===== config.mk =====
export PLATFORM = asap7
export DESIGN_NAME = ya_fifo_to_stream
export DESIGN_NICKNAME = d
export VERILOG_FILES = /design/src/rtl/ya_fifo_pkg.sv /design/src/rtl/ya_stream_skid_buf.sv /design/src/rtl/ya_fifo_to_stream.sv
export SDC_FILE = /design/constraint.sdc
export NUM_CORES = 1
export LEC_CHECK = 0
export BUFFER_PORTS_ARGS = -buffer_cell BUFx4_ASAP7_75t_R
export CORE_MARGIN = 1.2
export CORE_UTILIZATION = 56
export CORNER = TC
export CTS_CLUSTER_SIZE = 12
export DETAILED_ROUTE_END_ITERATION = 6
export GPL_ROUTABILITY_DRIVEN = 0
export GPL_TIMING_DRIVEN = 0
export PLACE_DENSITY = 0.91
export SYNTH_ARGS = -nofsm -noshare
export SYNTH_HDL_FRONTEND = slang
export SYNTH_SLANG_ARGS = --single-unit

===== constraint.sdc =====
# times in ps, capacitances in fF
create_clock -name i_clk -period 290 [get_ports i_clk]
set_input_delay 43.5 -clock i_clk [delete_from_list [all_inputs] [get_ports i_clk]]
set_output_delay 43.5 -clock i_clk [all_outputs]
set_load 1 [all_outputs]

===== src/rtl/ya_fifo_pkg.sv =====
// Shared constants for the FIFO-to-stream bridge.
//   DEF_WORD_SIZE : default data width of the FIFO / stream words
//   DEF_PKT_LEN   : default number of beats per stream packet
//   beat_cnt_w()  : width of a counter spanning 0..pkt_len-1 (never below 1)
package ya_fifo_pkg;

    localparam int DEF_WORD_SIZE = 8;
    localparam int DEF_PKT_LEN   = 16;

    function automatic int beat_cnt_w(input int pkt_len);
        int w;
        w = $clog2(pkt_len);
        return (w < 1) ? 1 : w;
    endfunction

endpackage


===== src/rtl/ya_stream_skid_buf.sv =====
// Two-entry in-order word buffer sitting between the FIFO read port and the
// stream output. slot0 always holds the oldest word.
//   clk        : clock, rising edge
//   rst        : synchronous active-high reset, clears occupancy and data
//   clear      : synchronous discard of all buffered words (data kept)
//   push       : capture push_data this cycle
//   push_data  : word to capture
//   pop        : oldest word consumed this cycle
//   head       : oldest buffered word
//   occupancy  : number of buffered words, 0..2
module ya_stream_skid_buf
    import ya_fifo_pkg::*;
#(
    parameter int WORD_SIZE = DEF_WORD_SIZE
) (
    input  logic                 clk,
    input  logic                 rst,
    input  logic                 clear,
    input  logic                 push,
    input  logic [WORD_SIZE-1:0] push_data,
    input  logic                 pop,
    output logic [WORD_SIZE-1:0] head,
    output logic [1:0]           occupancy
);

    logic [WORD_SIZE-1:0] slot0;
    logic [WORD_SIZE-1:0] slot1;
    logic [1:0]           occ;

    // The read-issue logic upstream guarantees push never arrives with two
    // words already held, and pop is only raised while occupancy is nonzero.
    always_ff @(posedge clk) begin
        if (rst) begin
            occ   <= 2'd0;
            slot0 <= '0;
            slot1 <= '0;
        end else if (clear) begin
            occ <= 2'd0;
        end else begin
            case ({push, pop})
                2'b10: begin
                    if (occ == 2'd0) slot0 <= push_data;
                    else             slot1 <= push_data;
                    occ <= occ + 2'd1;
                end
                2'b01: begin
                    slot0 <= slot1;
                    occ   <= occ - 2'd1;
                end
                2'b11: begin
                    // Occupancy unchanged; the new word lands behind whatever
                    // remains after the pop.
                    if (occ == 2'd2) begin
                        slot0 <= slot1;
                        slot1 <= push_data;
                    end else begin
                        slot0 <= push_data;
                    end
                end
                default: ;
            endcase
        end
    end

    assign head      = slot0;
    assign occupancy = occ;

endmodule


===== src/rtl/ya_fifo_to_stream.sv =====
// Bridge from a standard-mode (registered read data, FWFT=0) FIFO to a
// valid/ready stream with packet framing every PKT_LEN beats.
//   i_clk            : clock, rising edge
//   i_reset          : synchronous active-high reset, highest priority
//   i_flush          : discard buffered / in-flight words and packet position
//   o_fifo_re        : FIFO read request
//   i_fifo_not_empty : FIFO non-empty flag
//   i_fifo_data      : FIFO read data, valid the cycle after a read
//   o_tvalid         : stream word valid
//   i_tready         : stream sink ready
//   o_tdata          : stream word
//   o_tlast          : final beat of each packet
module ya_fifo_to_stream
    import ya_fifo_pkg::*;
#(
    parameter int WORD_SIZE = DEF_WORD_SIZE,
    parameter int PKT_LEN   = DEF_PKT_LEN
) (
    input  logic                 i_clk,
    input  logic                 i_reset,
    input  logic                 i_flush,
    output logic                 o_fifo_re,
    input  logic                 i_fifo_not_empty,
    input  logic [WORD_SIZE-1:0] i_fifo_data,
    output logic                 o_tvalid,
    input  logic                 i_tready,
    output logic [WORD_SIZE-1:0] o_tdata,
    output logic                 o_tlast
);

    localparam int                BEAT_W    = beat_cnt_w(PKT_LEN);
    localparam logic [BEAT_W-1:0] LAST_BEAT = BEAT_W'(PKT_LEN - 1);

    logic              inflight;
    logic [BEAT_W-1:0] beat;
    logic [1:0]        occ;
    logic [WORD_SIZE-1:0] head;
    logic              pop;
    logic              push;
    logic              issue;
    logic [2:0]        load;

    assign pop = o_tvalid & i_tready;

    // Words committed to the buffer once this cycle settles: held words plus
    // the one returning from the FIFO, minus the one leaving. A new read is
    // only safe if at most one slot is spoken for, so the buffer never
    // overflows yet a steady one-in/one-out flow keeps reading every cycle.
    assign load = {1'b0, occ} + {2'b00, inflight} - {2'b00, pop};

    assign o_fifo_re = i_fifo_not_empty & ~i_flush & ~i_reset & (load <= 3'd1);
    assign issue     = o_fifo_re & i_fifo_not_empty;

    // A word arriving in the flush cycle belongs to the discarded stream.
    assign push = inflight & ~i_flush;

    always_ff @(posedge i_clk) begin
        if (i_reset || i_flush) begin
            inflight <= 1'b0;
        end else begin
            inflight <= issue;
        end
    end

    always_ff @(posedge i_clk) begin
        if (i_reset || i_flush) begin
            beat <= '0;
        end else if (pop) begin
            if (beat == LAST_BEAT) beat <= '0;
            else                   beat <= beat + BEAT_W'(1);
        end
    end

    ya_stream_skid_buf #(
        .WORD_SIZE (WORD_SIZE)
    ) u_buf (
        .clk       (i_clk),
        .rst       (i_reset),
        .clear     (i_flush),
        .push      (push),
        .push_data (i_fifo_data),
        .pop       (pop),
        .head      (head),
        .occupancy (occ)
    );

    assign o_tvalid = (occ != 2'd0);
    assign o_tdata  = head;
    assign o_tlast  = o_tvalid & (beat == LAST_BEAT);

endmodule


## After elaboration in Yosys (flattened, before gate mapping)

Cells that the tools add are included.

- $add $sub $neg: 5
- Multipliers: 0
- Div/mod/pow operators: 0
- Order comparisons: 1
- Equality and inequality tests: 8
- Shift operators: 0
- Muxes and demuxes: 8
- Bitwise logic cells: 9
- Reductions and logical operators: 9

Operators by type and width:

| operator | count |
|---|---|
| 2-to-1 mux 8 bit | 4 |
| one-hot mux 8 bit (3 select lines) | 1 |
| one-hot mux 8 bit (2 select lines) | 1 |
| AND 1 bit | 7 |
| equality test 2 bit (second input constant) | 3 |
| nonzero test 2 bit | 3 |
| adder 4 x 1 -> 4 bit (second input constant) | 1 |
| equality test 4 bit (second input constant) | 1 |
| 2-to-1 mux 4 bit | 1 |
| != test 2 x 1 -> 1 bit (second input constant) | 2 |
| one-hot mux 2 bit (2 select lines) | 1 |
| AND reduction 4 bit | 1 |
| adder 2 x 1 -> 3 bit | 1 |
| <= comparator 3 x 1 -> 1 bit (second input constant) | 1 |
| AND reduction 3 bit | 1 |
| nonzero test 3 bit | 1 |
| subtractor 3 x 1 -> 3 bit | 1 |
| adder 2 x 1 -> 2 bit (second input constant) | 1 |
| equality test 2 x 1 -> 1 bit (second input constant) | 1 |
| zero test 2 bit | 1 |
| != test 2 bit (second input constant) | 1 |
| NOT 1 bit | 2 |
| OR reduction 2 bit | 1 |
| subtractor 2 x 1 -> 2 bit (second input constant) | 1 |
| logical OR 1 bit | 1 |

- Register bits after elaboration: 23
- Bits in latches: 0
- RAM bits: 0
- ROM bits: 0
- Input bits: 13
- Output and inout port bits: 11
- Logic and storage cells: 45
- Memories: 0

## Longest topological paths before layout

Gate-level depths: netlist (run 1).

- Word-level depth: 6
- Depth in mapped cells: 7
- Depth with buffers taken out: 5

## Modules after synthesis

From an unflattened synthesis (run 1), not the netlist that was laid out.

- Cell total of the unflattened synthesis: 131
- Area, all modules: 17.088 um2

Modules (own cells, without submodules):

| module | times used | cells each | area each (um2) | sequential area each (um2) |
|---|---|---|---|---|
| ya_stream_skid_buf | 1 | 102 | 13.341 | 5.249 |
| ya_fifo_to_stream | 1 | 29 | 3.747 | 1.458 |

## Least setup slack after synthesis (run 1)

No wires, ideal clock.

- Path type: reg2reg
- Start: register u_buf.occ[0], in the netlist u_buf.occupancy[0]
- End: register beat[3]
- Setup time: 18.2 ps
- Data arrival time: 220.4 ps
- Required time: 271.8 ps
- Path slack: 51.4 ps
- Cell stages (with the launch flop): 7
- Path through: DFFHQNx1 BUFx6f AND2x4 BUFx3 OR5x1 XOR2x2 AND2x2

- Longest elaborated chain between the ends: 2

Ends and longest elaborated chain:

| item | RTL line | text |
|---|---|---|
| start, declared | ya_stream_skid_buf.sv:28 | `logic [1:0] occ;` |
| start signal, assigned | ya_stream_skid_buf.sv:44 | `occ <= occ + 2'd1;` |
| start signal, assigned | ya_stream_skid_buf.sv:48 | `occ <= occ - 2'd1;` |
| nonzero test 2 bit | ya_fifo_to_stream.sv:87 | `assign o_tvalid = (occ != 2'd0);` |
| AND 1 bit | ya_fifo_to_stream.sv:43 | `assign pop = o_tvalid & i_tready;` |
| end signal, assigned | ya_fifo_to_stream.sv:70 | `else beat <= beat + BEAT_W'(1);` |
| end, declared | ya_fifo_to_stream.sv:35 | `logic [BEAT_W-1:0] beat;` |

Every way passes these cells.
A chain may end at the register's enable or synchronous reset.

## Final worst setup path (run 1)

- Start: register u_buf.occ[0], in the netlist u_buf.occupancy[0]
- End: output o_fifo_re

- Longest elaborated chain between the ends: 5

Ends and longest elaborated chain:

| item | RTL line | text |
|---|---|---|
| branches (longest 2 deep; another with adder 2 x 1 -> 3 bit) | -- |  |
| subtractor 3 x 1 -> 3 bit (*) | ya_fifo_to_stream.sv:49 | `assign load = {1'b0, occ} + {2'b00, inflight} - {2'b00, pop};` |
| <= comparator 3 x 1 -> 1 bit (*) | ya_fifo_to_stream.sv:51 | `assign o_fifo_re = i_fifo_not_empty & ~i_flush & ~i_reset & (load <= 3'd1);` |
| AND 1 bit (*) | ya_fifo_to_stream.sv:51 |  |
| end, declared | ya_fifo_to_stream.sv:22 | `output logic o_fifo_re,` |

Mark *: on every way between the ends.

==> key figures, run 1 <==
Min path
  – Endpoint of the worst hold path: inflight
  – Launch instance of the worst min-delay path: i_fifo_not_empty
  – Path class of the lowest-slack min-delay path: primary input to register
  – Hold Path Cell Cnt: 2

Detailed routing
  – Routed Antenna Nets: 0
  – Via/cell ratio: 6.53
  – Detailed-route wire length: 333 µm
  – First-pass detailed-route iteration total: 4
  – Routed wl M4: 33 µm
  – Detail-routed net length per standard cell: 1.61 µm
  – M3 wire length: 161 µm
  – M2 routed wirelength after detailed routing: 123 µm
  – Uppermost layer routed: M5
  – DR vias: 1352
  – Remaining DRCs: 0
  – Iteration-0 DRC count of the detailed router: 30

Setup path
  – Endpoint type of the worst setup path: output port
  – Required time at the endpoint of the critical path: 247 ps
  – Setup slack of the most critical reg-to-reg path: 16 ps
  – Logic depth of the worst register-to-register path: 8
  – Cells along the critical path: BUFx6f, BUFx6f, OR2x2, AO22x2, AND3x1, BUFx4f
  – Cell occurring most often along the worst timing path: BUFx6f
  – Critical path's top delay family: flip-flops
  – Worst setup SP type: register
  – Crit path kind: register to output port
  – Maximum fanout count along the critical path: 3
  – Crit Reg-Reg Endpoint: u_buf.slot1[0]
  – Maximum single-stage delay on the critical path: 60 ps
  – Endpoint arrival time on the critical path: 242 ps
  – Cell at the slowest stage of the critical path: DFFHQNx1
  – Worst path buffer plus inverter count: 3
  – Critical R2R Launch: u_buf.occupancy[0]

Clock tree
  – CTS tree: built
  – Root Buffer: BUFx2
  – Sink count of the clock tree: 23
  – Num CTS Buffers: 3
  – Clock Latency Late Sink: 49 ps
  – Worst-case clock buffer depth: 2
  – Maximum level of the CTS H-tree: 1
  – Clk slew on worst S/H paths: 41 ps

Global routing
  – Wire length of the first global-routing pass: 564 µm
  – Pin count of the biggest net entering global routing: 14
  – Overall overflow remaining after global route: 0
  – Global routing usage summed across all routing layers: 0.0627
  – Via count of the first global-routing pass: 1293

Synth
  – Seq/Total Area, Yosys: 0.355
  – Syn. warnings: 1
  – Post-Synthesis Net Count: 148
  – Cell area after synthesis: 18.9 µm²
  – Synth Instances: 135
  – Mean area per synthesized cell: 0.140 µm²
  – Distinct cell type count of the synthesized netlist: 30
  – Seq cells post-synth: 23

Pwr
  – Overall power: 176 µW
  – Worst supply voltage drop on vdd: 5.88 mV
  – Cell leakage power: 23.7 nW
  – Pwr per Cell Area: 7510 nW/µm²

Place
  – Place WS: 40.2 ps
  – HPWL Detailed: 253 µm
  – Cells after DPL: 198
  – I/O Buffers: 23

STA
  – Setup slack of the critical path after layout: 4.67 ps
  – RSZ-0062 raised after global routing: true
  – Final Skew: 3.80 ps
  – Maximum clock frequency: 3500 MHz
  – Tightest hold margin: 9.58 ps
  – Max-slew violation count: 0
  – Number of setup violations in the final report: 0
  – Slew Limit Headroom: 0.773
  – Slew @ Worst Pin: 72.6 ps
  – Final hold viol count: 0
  – Post-route fraction of the period consumed by the critical path: 0.984
  – Post-route minimum period: 285 ps

Finish
  – Final cell utilization of the core: 0.757
  – Area delta synth->final: 23.9%
  – Proportion of layout cells with a drive suffix above 1: 0.485
  – Leading cell type in the layout, fill and taps excluded: DFFHQNx1
  – Number of non-filler instances in the completed layout: 207
  – # diodes: 0
  – Number of nets in the layout: 181
  – Leading cell types in the layout, fill and taps excluded: DFFHQNx1 (23), BUFx4 (22), INVx1 (20), OA211x2 (16), NAND2x1 (10)

Floorplanning
  – Starting Density: 0.611
  – Die X: 8.21 µm
  – Std cell rows: 20
  – Boundary Pins: 24
  – Die Y-Extent: 8.21 µm
  – DIE AREA: 67.3 µm²
  – Std-Cell Core Area: 30.9 µm²

Flow run
  – Reported max-cap violation count: 0

Status
  – Run status: completed
[synth_stat cells (all sizes together)]
library cell  count  area (µm²)
OAI21             2       0.233
BUF              11        1.18
AOI21             1       0.117
OR2               2       0.262
OR5               2       0.233
NAND2            10       0.875
AOI211            1       0.175
AO31              8        1.87
NOR3              1       0.160
AND3              3       0.262
XOR2              2       0.321
AND2              5       0.496
OA211            16        1.87
NOR2              3       0.262
AO221             8        1.17
OA21              1       0.102
AO22              1       0.131
OR3               2       0.175
XNOR2             2       0.321
DFFHQN           23        6.71
AO21              1      0.0875
OR4               9       0.919
INV              21       0.962
[worst reg2reg max path, delay by kind of cell (launching register included)]
family	cells	stage delay (ps)
AND/OR/NAND/NOR	1	15
AO/OA/AOI/OAI	3	82
buffers and inverters	4	107
flip-flops	1	60
[logic make-up (layout without fill, tap and decap cells)]
family                 count (synthesis)  after routing  share of synthesized area
AO/OA/AOI/OAI                         39             39                      0.304
buffers and inverters                 32             64                      0.114
flip-flops                            23             23                      0.355
AND/OR/NAND/NOR                       37             37                      0.193
XOR/XNOR                               4              4                     0.0340
[cell type report]
type	count	area [µm²]
multi-input cells	80	10.0
fillers	139	7.51
flip-flops and latches	23	6.71
repair buffers	29	3.00
well taps	40	1.17
plain buffers	10	1.09
inverters	21	0.962
clock buffers	4	0.423
[power by group]
group          internal, mW  leakage, nW  switching (mW)
clock                0.0252        0.512          0.0296
combinational        0.0140         18.1          0.0111
sequential           0.0953         5.06        0.000517
total                 0.135         23.7          0.0411
[routing by layer]
metal,global-route usage,vias to the layer above
M3,0.129,98
M7,0,-
M6,0,0
M5,0.0240,0
M1,-,547
M2,0.133,690
M4,0.0195,17
[worst max-delay path by stage]
stage / cells after the start / slack (ps) / start / endpoint
finish: 6 / 5 / u_buf.occupancy[0] / o_fifo_re
global route: 6 / -5 / u_buf.occupancy[0] / o_fifo_re
CTS: 6 / 0.7 / u_buf.occupancy[0] / o_fifo_re
detailed placement: 6 / 40 / i_tready / o_fifo_re
global placement: 6 / 40 / i_tready / o_fifo_re
floorplan: 6 / 51 / u_buf.occupancy[0] / beat[3]
[repair_timing]
action / 4_1_cts / 5_1_grt
cloned: 0 / 0
setup buffers: 3 / 3
hold buffers: 0 / 0
resized for setup: 2 / 2
endpoints found under the setup margin: 1 / 3
pin swaps: 2 / 2
[sequential cells by signal, indices dropped and copies added, names as in the netlist]
register and count:
u_buf.head 8, inflight 1, u_buf.slot1 8, beat 4
u_buf.occupancy 2
[per-stage QoR]
stage	area (µm²)	TNS [ps]
finish	23.4	0
CTS	23.0	0
global route	23.4	-4.58
detailed placement	22.4	0
global placement	22.4	0
floorplan	18.9	0
(Power assumes the default switching activity.)
==> run 2, diff against run 1 <==
--- a/config.mk
+++ b/config.mk
@@ -16,2 +16,3 @@
 export PLACE_DENSITY = 0.91
+export SETUP_SLACK_MARGIN = 50.0
 export SYNTH_ARGS = -nofsm -noshare
==> constraint.sdc (replaced) <==
# times in ps, capacitances in fF
create_clock -name i_clk -period 290 [get_ports i_clk]
set_input_delay 14.5 -clock i_clk [delete_from_list [all_inputs] [get_ports i_clk]]
set_output_delay 14.5 -clock i_clk [all_outputs]
set_load 1 [all_outputs]
==> key figures, run 2 (same netlist as run 1, synthesis figures left out) <==
Flow run
  – Reported max-cap violation count: 0

Setup path
  – Endpoint arrival time on the critical path: 239 ps
  – Cells along the critical path: BUFx6f, BUFx6f, OR2x2, AO22x2, AND3x1, BUFx4f
  – Setup slack of the most critical reg-to-reg path: 39 ps
  – Cell occurring most often along the worst timing path: BUFx6f
  – Maximum single-stage delay on the critical path: 60 ps
  – Critical path's top delay family: flip-flops
  – Cell at the slowest stage of the critical path: DFFHQNx1
  – Required time at the endpoint of the critical path: 276 ps
  – Crit path kind: register to output port
  – Endpoint type of the worst setup path: output port
  – Worst setup SP type: register
  – Maximum fanout count along the critical path: 4
  – Worst path buffer plus inverter count: 3

Detailed routing
  – First-pass detailed-route iteration total: 2
  – Routed Antenna Nets: 0
  – Detail-routed net length per standard cell: 1.68 µm
  – Via/cell ratio: 6.47
  – Iteration-0 DRC count of the detailed router: 42
  – Remaining DRCs: 0
  – Detailed-route wire length: 384 µm
  – DR vias: 1476

Finish
  – Leading cell type in the layout, fill and taps excluded: DFFHQNx1
  – Proportion of layout cells with a drive suffix above 1: 0.548
  – # diodes: 0
  – Area delta synth->final: 35.4%
  – Leading cell types in the layout, fill and taps excluded: DFFHQNx1 (23), BUFx4 (21), INVx1 (20), OA211x2 (16), BUFx2 (15)
  – Number of filler instances in the final layout: 119
  – Number of nets in the layout: 202

Clock tree
  – Root Buffer: BUFx2
  – Sink count of the clock tree: 23
  – Worst-case clock buffer depth: 2
  – Num CTS Buffers: 3
  – CTS tree: built
  – Clock Latency Late Sink: 50 ps
  – Maximum level of the CTS H-tree: 1
  – Clk slew on worst S/H paths: 41 ps

Pwr
  – Overall power: 179 µW
  – Internal power: 137 µW
  – Share of total power in combinational logic: 0.162
  – Net switching power: 42.4 µW
  – Cell leakage power: 27.7 nW
  – Clk network pwr share: 0.304
  – Switching share of total power: 0.236
  – Pwr per Cell Area: 7020 nW/µm²
  – Worst supply voltage drop on vdd: 5.02 mV
  – Proportion of power drawn by flip-flops and latches: 0.534

Global routing
  – Global routing usage summed across all routing layers: 0.0683
  – Wire length of the first global-routing pass: 608 µm
  – Overall overflow remaining after global route: 0
  – Via count of the first global-routing pass: 1389
  – Pin count of the biggest net entering global routing: 14

Place
  – HPWL Detailed: 253 µm
  – I/O Buffers: 23

STA
  – RSZ-0062 raised after global routing: true
  – Slew @ Worst Pin: 56.8 ps
  – Maximum clock frequency: 3940 MHz
  – Post-route fraction of the period consumed by the critical path: 0.874
  – Max-slew violation count: 0
  – Number of setup violations in the final report: 0
  – Post-route minimum period: 254 ps
  – Final hold viol count: 0
  – Final Skew: 4.88 ps
  – Post-route setup TNS: 0 ps
  – Slew Limit Headroom: 0.822

Min path
  – Path class of the lowest-slack min-delay path: primary input to register

Floorplanning
  – Std cell rows: 20
  – Die X: 8.21 µm
  – Boundary Pins: 24
  – Starting Density: 0.611
  – DIE AREA: 67.3 µm²
  – Std-Cell Core Area: 30.9 µm²
  – Die Y-Extent: 8.21 µm

Status
  – Run status: completed
-- run 2: final timing paths --
check,from,endpoint,depth (start not counted)
setup / recovery,u_buf.occupancy[0],o_fifo_re,6
hold / removal,i_reset,beat[1],3
setup reg to reg,u_buf.occupancy[0],u_buf.head[2],7
hold reg to reg,beat[1],beat[1],2
-- run 2: repair_timing --
item	CTS	global route
hold buffers	10	0
endpoints found under the setup margin	8	21
setup buffers	9	5
gates resized for setup	14	3
pin swaps	8	1
hold endpoints to repair	9	0
gates cloned	2	0
-- run 2: worst reg2reg max path, delay by kind of cell (launching register included) --
kind,cells,stage delay [ps]
AOI/OAI and AO/OA,2,64
buffers and inverters,3,59
DFF,1,61
and+or+nand+nor,2,67
-- run 2: area by class of cell --
cell class,instances,area (µm²),share of cell area
clock buffer,4,0.423,0.0165
inverter,21,0.977,0.0382
multi-input combinational,81,10.3,0.402
buffer,11,1.34,0.0525
sequential,23,6.71,0.262
tap,40,1.17,0.0456
timing repair buffer,48,4.68,0.183
-- run 2: per-layer routing --
layer	share of wire	vias up	global-route usage	wire length, µm
M7	0	-	0	0
M6	0	0	0	0
M5	0.023	0	0.0183	9
M4	0.070	15	0.0201	27
M3	0.52	85	0.146	201
M2	0.38	787	0.146	145
M1	-	589	-	-
-- run 2: power by group through the flow --
stage	Combinational [mW]	Sequential [mW]	Clock (mW)
2_1_floorplan	0.0147	0.100	0
3_3_place_gp	0.0240	0.100	0
3_5_place_dp	0.0244	0.100	0
4_1_cts	0.0286	0.0959	0.0545
5_1_grt	0.0303	0.0960	0.0568
6_report	0.0290	0.0959	0.0546
-- run 2: stage by stage --
step	hold WS (ps)	instance area (µm²)	setup WS (ps)	cells	util
finish	8.38	25.6	36.4	228	0.827
global route	7.34	25.6	28.6	228	0.827
CTS	7.45	25.0	38.9	223	0.810
detailed placement	42.4	22.4	45.3	198	0.725
global placement	41.9	22.4	46.6	198	0.725
floorplan	16.4	18.9	51.4	135	-
==> run 3, diff against run 2 <==
- PLACE_DENSITY: 0.91 -> 0.79
==> key figures, run 3 (same netlist as run 1, synthesis figures left out) <==
Setup path
  – Crit path kind: register to output port
  – Worst setup SP type: register
  – Cells along the critical path: BUFx6f, BUFx6f, OR2x2, AO22x2, AND3x1, BUFx4f
  – Required time at the endpoint of the critical path: 276 ps
  – Critical path's top delay family: flip-flops
  – Endpoint arrival time on the critical path: 240 ps
  – Worst path buffer plus inverter count: 3
  – Cell at the slowest stage of the critical path: DFFHQNx1
  – Maximum single-stage delay on the critical path: 59 ps
  – Cell occurring most often along the worst timing path: BUFx6f
  – Endpoint type of the worst setup path: output port
  – Maximum fanout count along the critical path: 5

STA
  – Final hold viol count: 0
  – Number of setup violations in the final report: 0
  – Post-route setup TNS: 0 ps
  – Slew @ Worst Pin: 59.7 ps
  – Slew Limit Headroom: 0.813
  – Maximum clock frequency: 3930 MHz
  – Post-route minimum period: 254 ps
  – Max-slew violation count: 0
  – Final Skew: 3.11 ps
  – Tightest hold margin: 12.0 ps
  – Setup slack of the critical path after layout: 35.6 ps
  – Post-route fraction of the period consumed by the critical path: 0.877
  – RSZ-0062 raised after global routing: true

Pwr
  – Worst supply voltage drop on vdd: 4.70 mV
  – Pwr per Cell Area: 6460 nW/µm²
  – Overall power: 168 µW
  – Cell leakage power: 28.0 nW

Finish
  – Area delta synth->final: 37.5%
  – # diodes: 0
  – Number of nets in the layout: 206
  – Proportion of layout cells with a drive suffix above 1: 0.557
  – Leading cell types in the layout, fill and taps excluded: DFFHQNx1 (23), BUFx4 (21), INVx1 (20), BUFx3 (18)
  – Leading cell type in the layout, fill and taps excluded: DFFHQNx1
  – Number of filler instances in the final layout: 121

Detailed routing
  – M3 wire length: 208 µm
  – Detail-routed net length per standard cell: 1.74 µm
  – Routed Antenna Nets: 0
  – First-pass detailed-route iteration total: 2
  – Detailed-route wire length: 404 µm
  – Routed wl M4: 39 µm
  – Iteration-0 DRC count of the detailed router: 33
  – Via/cell ratio: 6.35
  – M2 routed wirelength after detailed routing: 140 µm
  – DR vias: 1473
  – Remaining DRCs: 0

Global routing
  – Overall overflow remaining after global route: 0
  – Pin count of the biggest net entering global routing: 13
  – Wire length of the first global-routing pass: 573 µm
  – Global routing usage summed across all routing layers: 0.0647
  – Via count of the first global-routing pass: 1363

Floorplanning
  – Std cell rows: 20
  – Starting Density: 0.611
  – Boundary Pins: 24
  – Die X: 8.21 µm
  – Die Y-Extent: 8.21 µm
  – Std-Cell Core Area: 30.9 µm²
  – DIE AREA: 67.3 µm²

Status
  – Run status: completed

Clock tree
  – Num CTS Buffers: 3
  – CTS tree: built
  – Clk slew on worst S/H paths: 38 ps
  – Sink count of the clock tree: 23
  – Root Buffer: BUFx2
  – Clock Latency Late Sink: 48 ps
  – Maximum level of the CTS H-tree: 1
  – Worst-case clock buffer depth: 2

Flow run
  – Reported max-cap violation count: 0

Place
  – I/O Buffers: 23
  – HPWL Detailed: 261 µm
  – Place WS: 42.7 ps

Min path
  – Path class of the lowest-slack min-delay path: primary input to register
==> run 3: path summary, 6_finish.rpt <==
check             endpoint                from  cells after the start  slack [ps]
min reg2reg        beat[1]             beat[1]                      2          72
max              o_fifo_re  u_buf.occupancy[0]                      6          36
min                beat[1]             i_reset                      3          12
max reg2reg  u_buf.head[2]  u_buf.occupancy[0]                      8          43
==> run 3: power by group <==
part           internal, mW  switching (mW)
clock network        0.0141          0.0277
registers            0.0954        0.000560
logic                0.0169          0.0129
==> run 3: timing repair <==
action	4_1_cts	5_1_grt
hold buffers	8	2
endpoints found under the setup margin	10	21
resized for setup	8	9
setup buffers	5	12
hold endpoints to repair	7	2
pin swaps	6	7
cloned	0	3
==> run 3: through the flow <==
stage          instance area [µm²]  utilization  cells
2_1_floorplan                 18.9            -    135
3_3_place_gp                  22.4        0.725    198
3_5_place_dp                  22.4        0.725    198
4_1_cts                       24.1        0.778    215
5_1_grt                       26.0        0.840    232
6_report                      26.0        0.840    232
==> run 3: worst min-delay path, cell delays in order <==
cell and delay (ps):
BUFx4 20, NOR2x1 23, AND3x1 23
==> run 3: final cells by class <==
class                           count  area (µm²)  area share
Buffer                             11        1.34      0.0517
Clock buffer                        4       0.292      0.0112
Inverter                           21       0.977      0.0376
Multi-Input combinational cell     82        10.6       0.407
Sequential cell                    23        6.71       0.258
Tap cell                           40        1.17      0.0449
Timing Repair Buffer               51        4.91       0.189
==> run 3: routing by layer <==
layer,vias up,part of all wire,track usage
M7,-,0,0
M6,0,0,0
M5,0,0.037,0.0234
M4,15,0.097,0.0238
M3,85,0.51,0.130
M2,774,0.35,0.140
M1,599,-,-
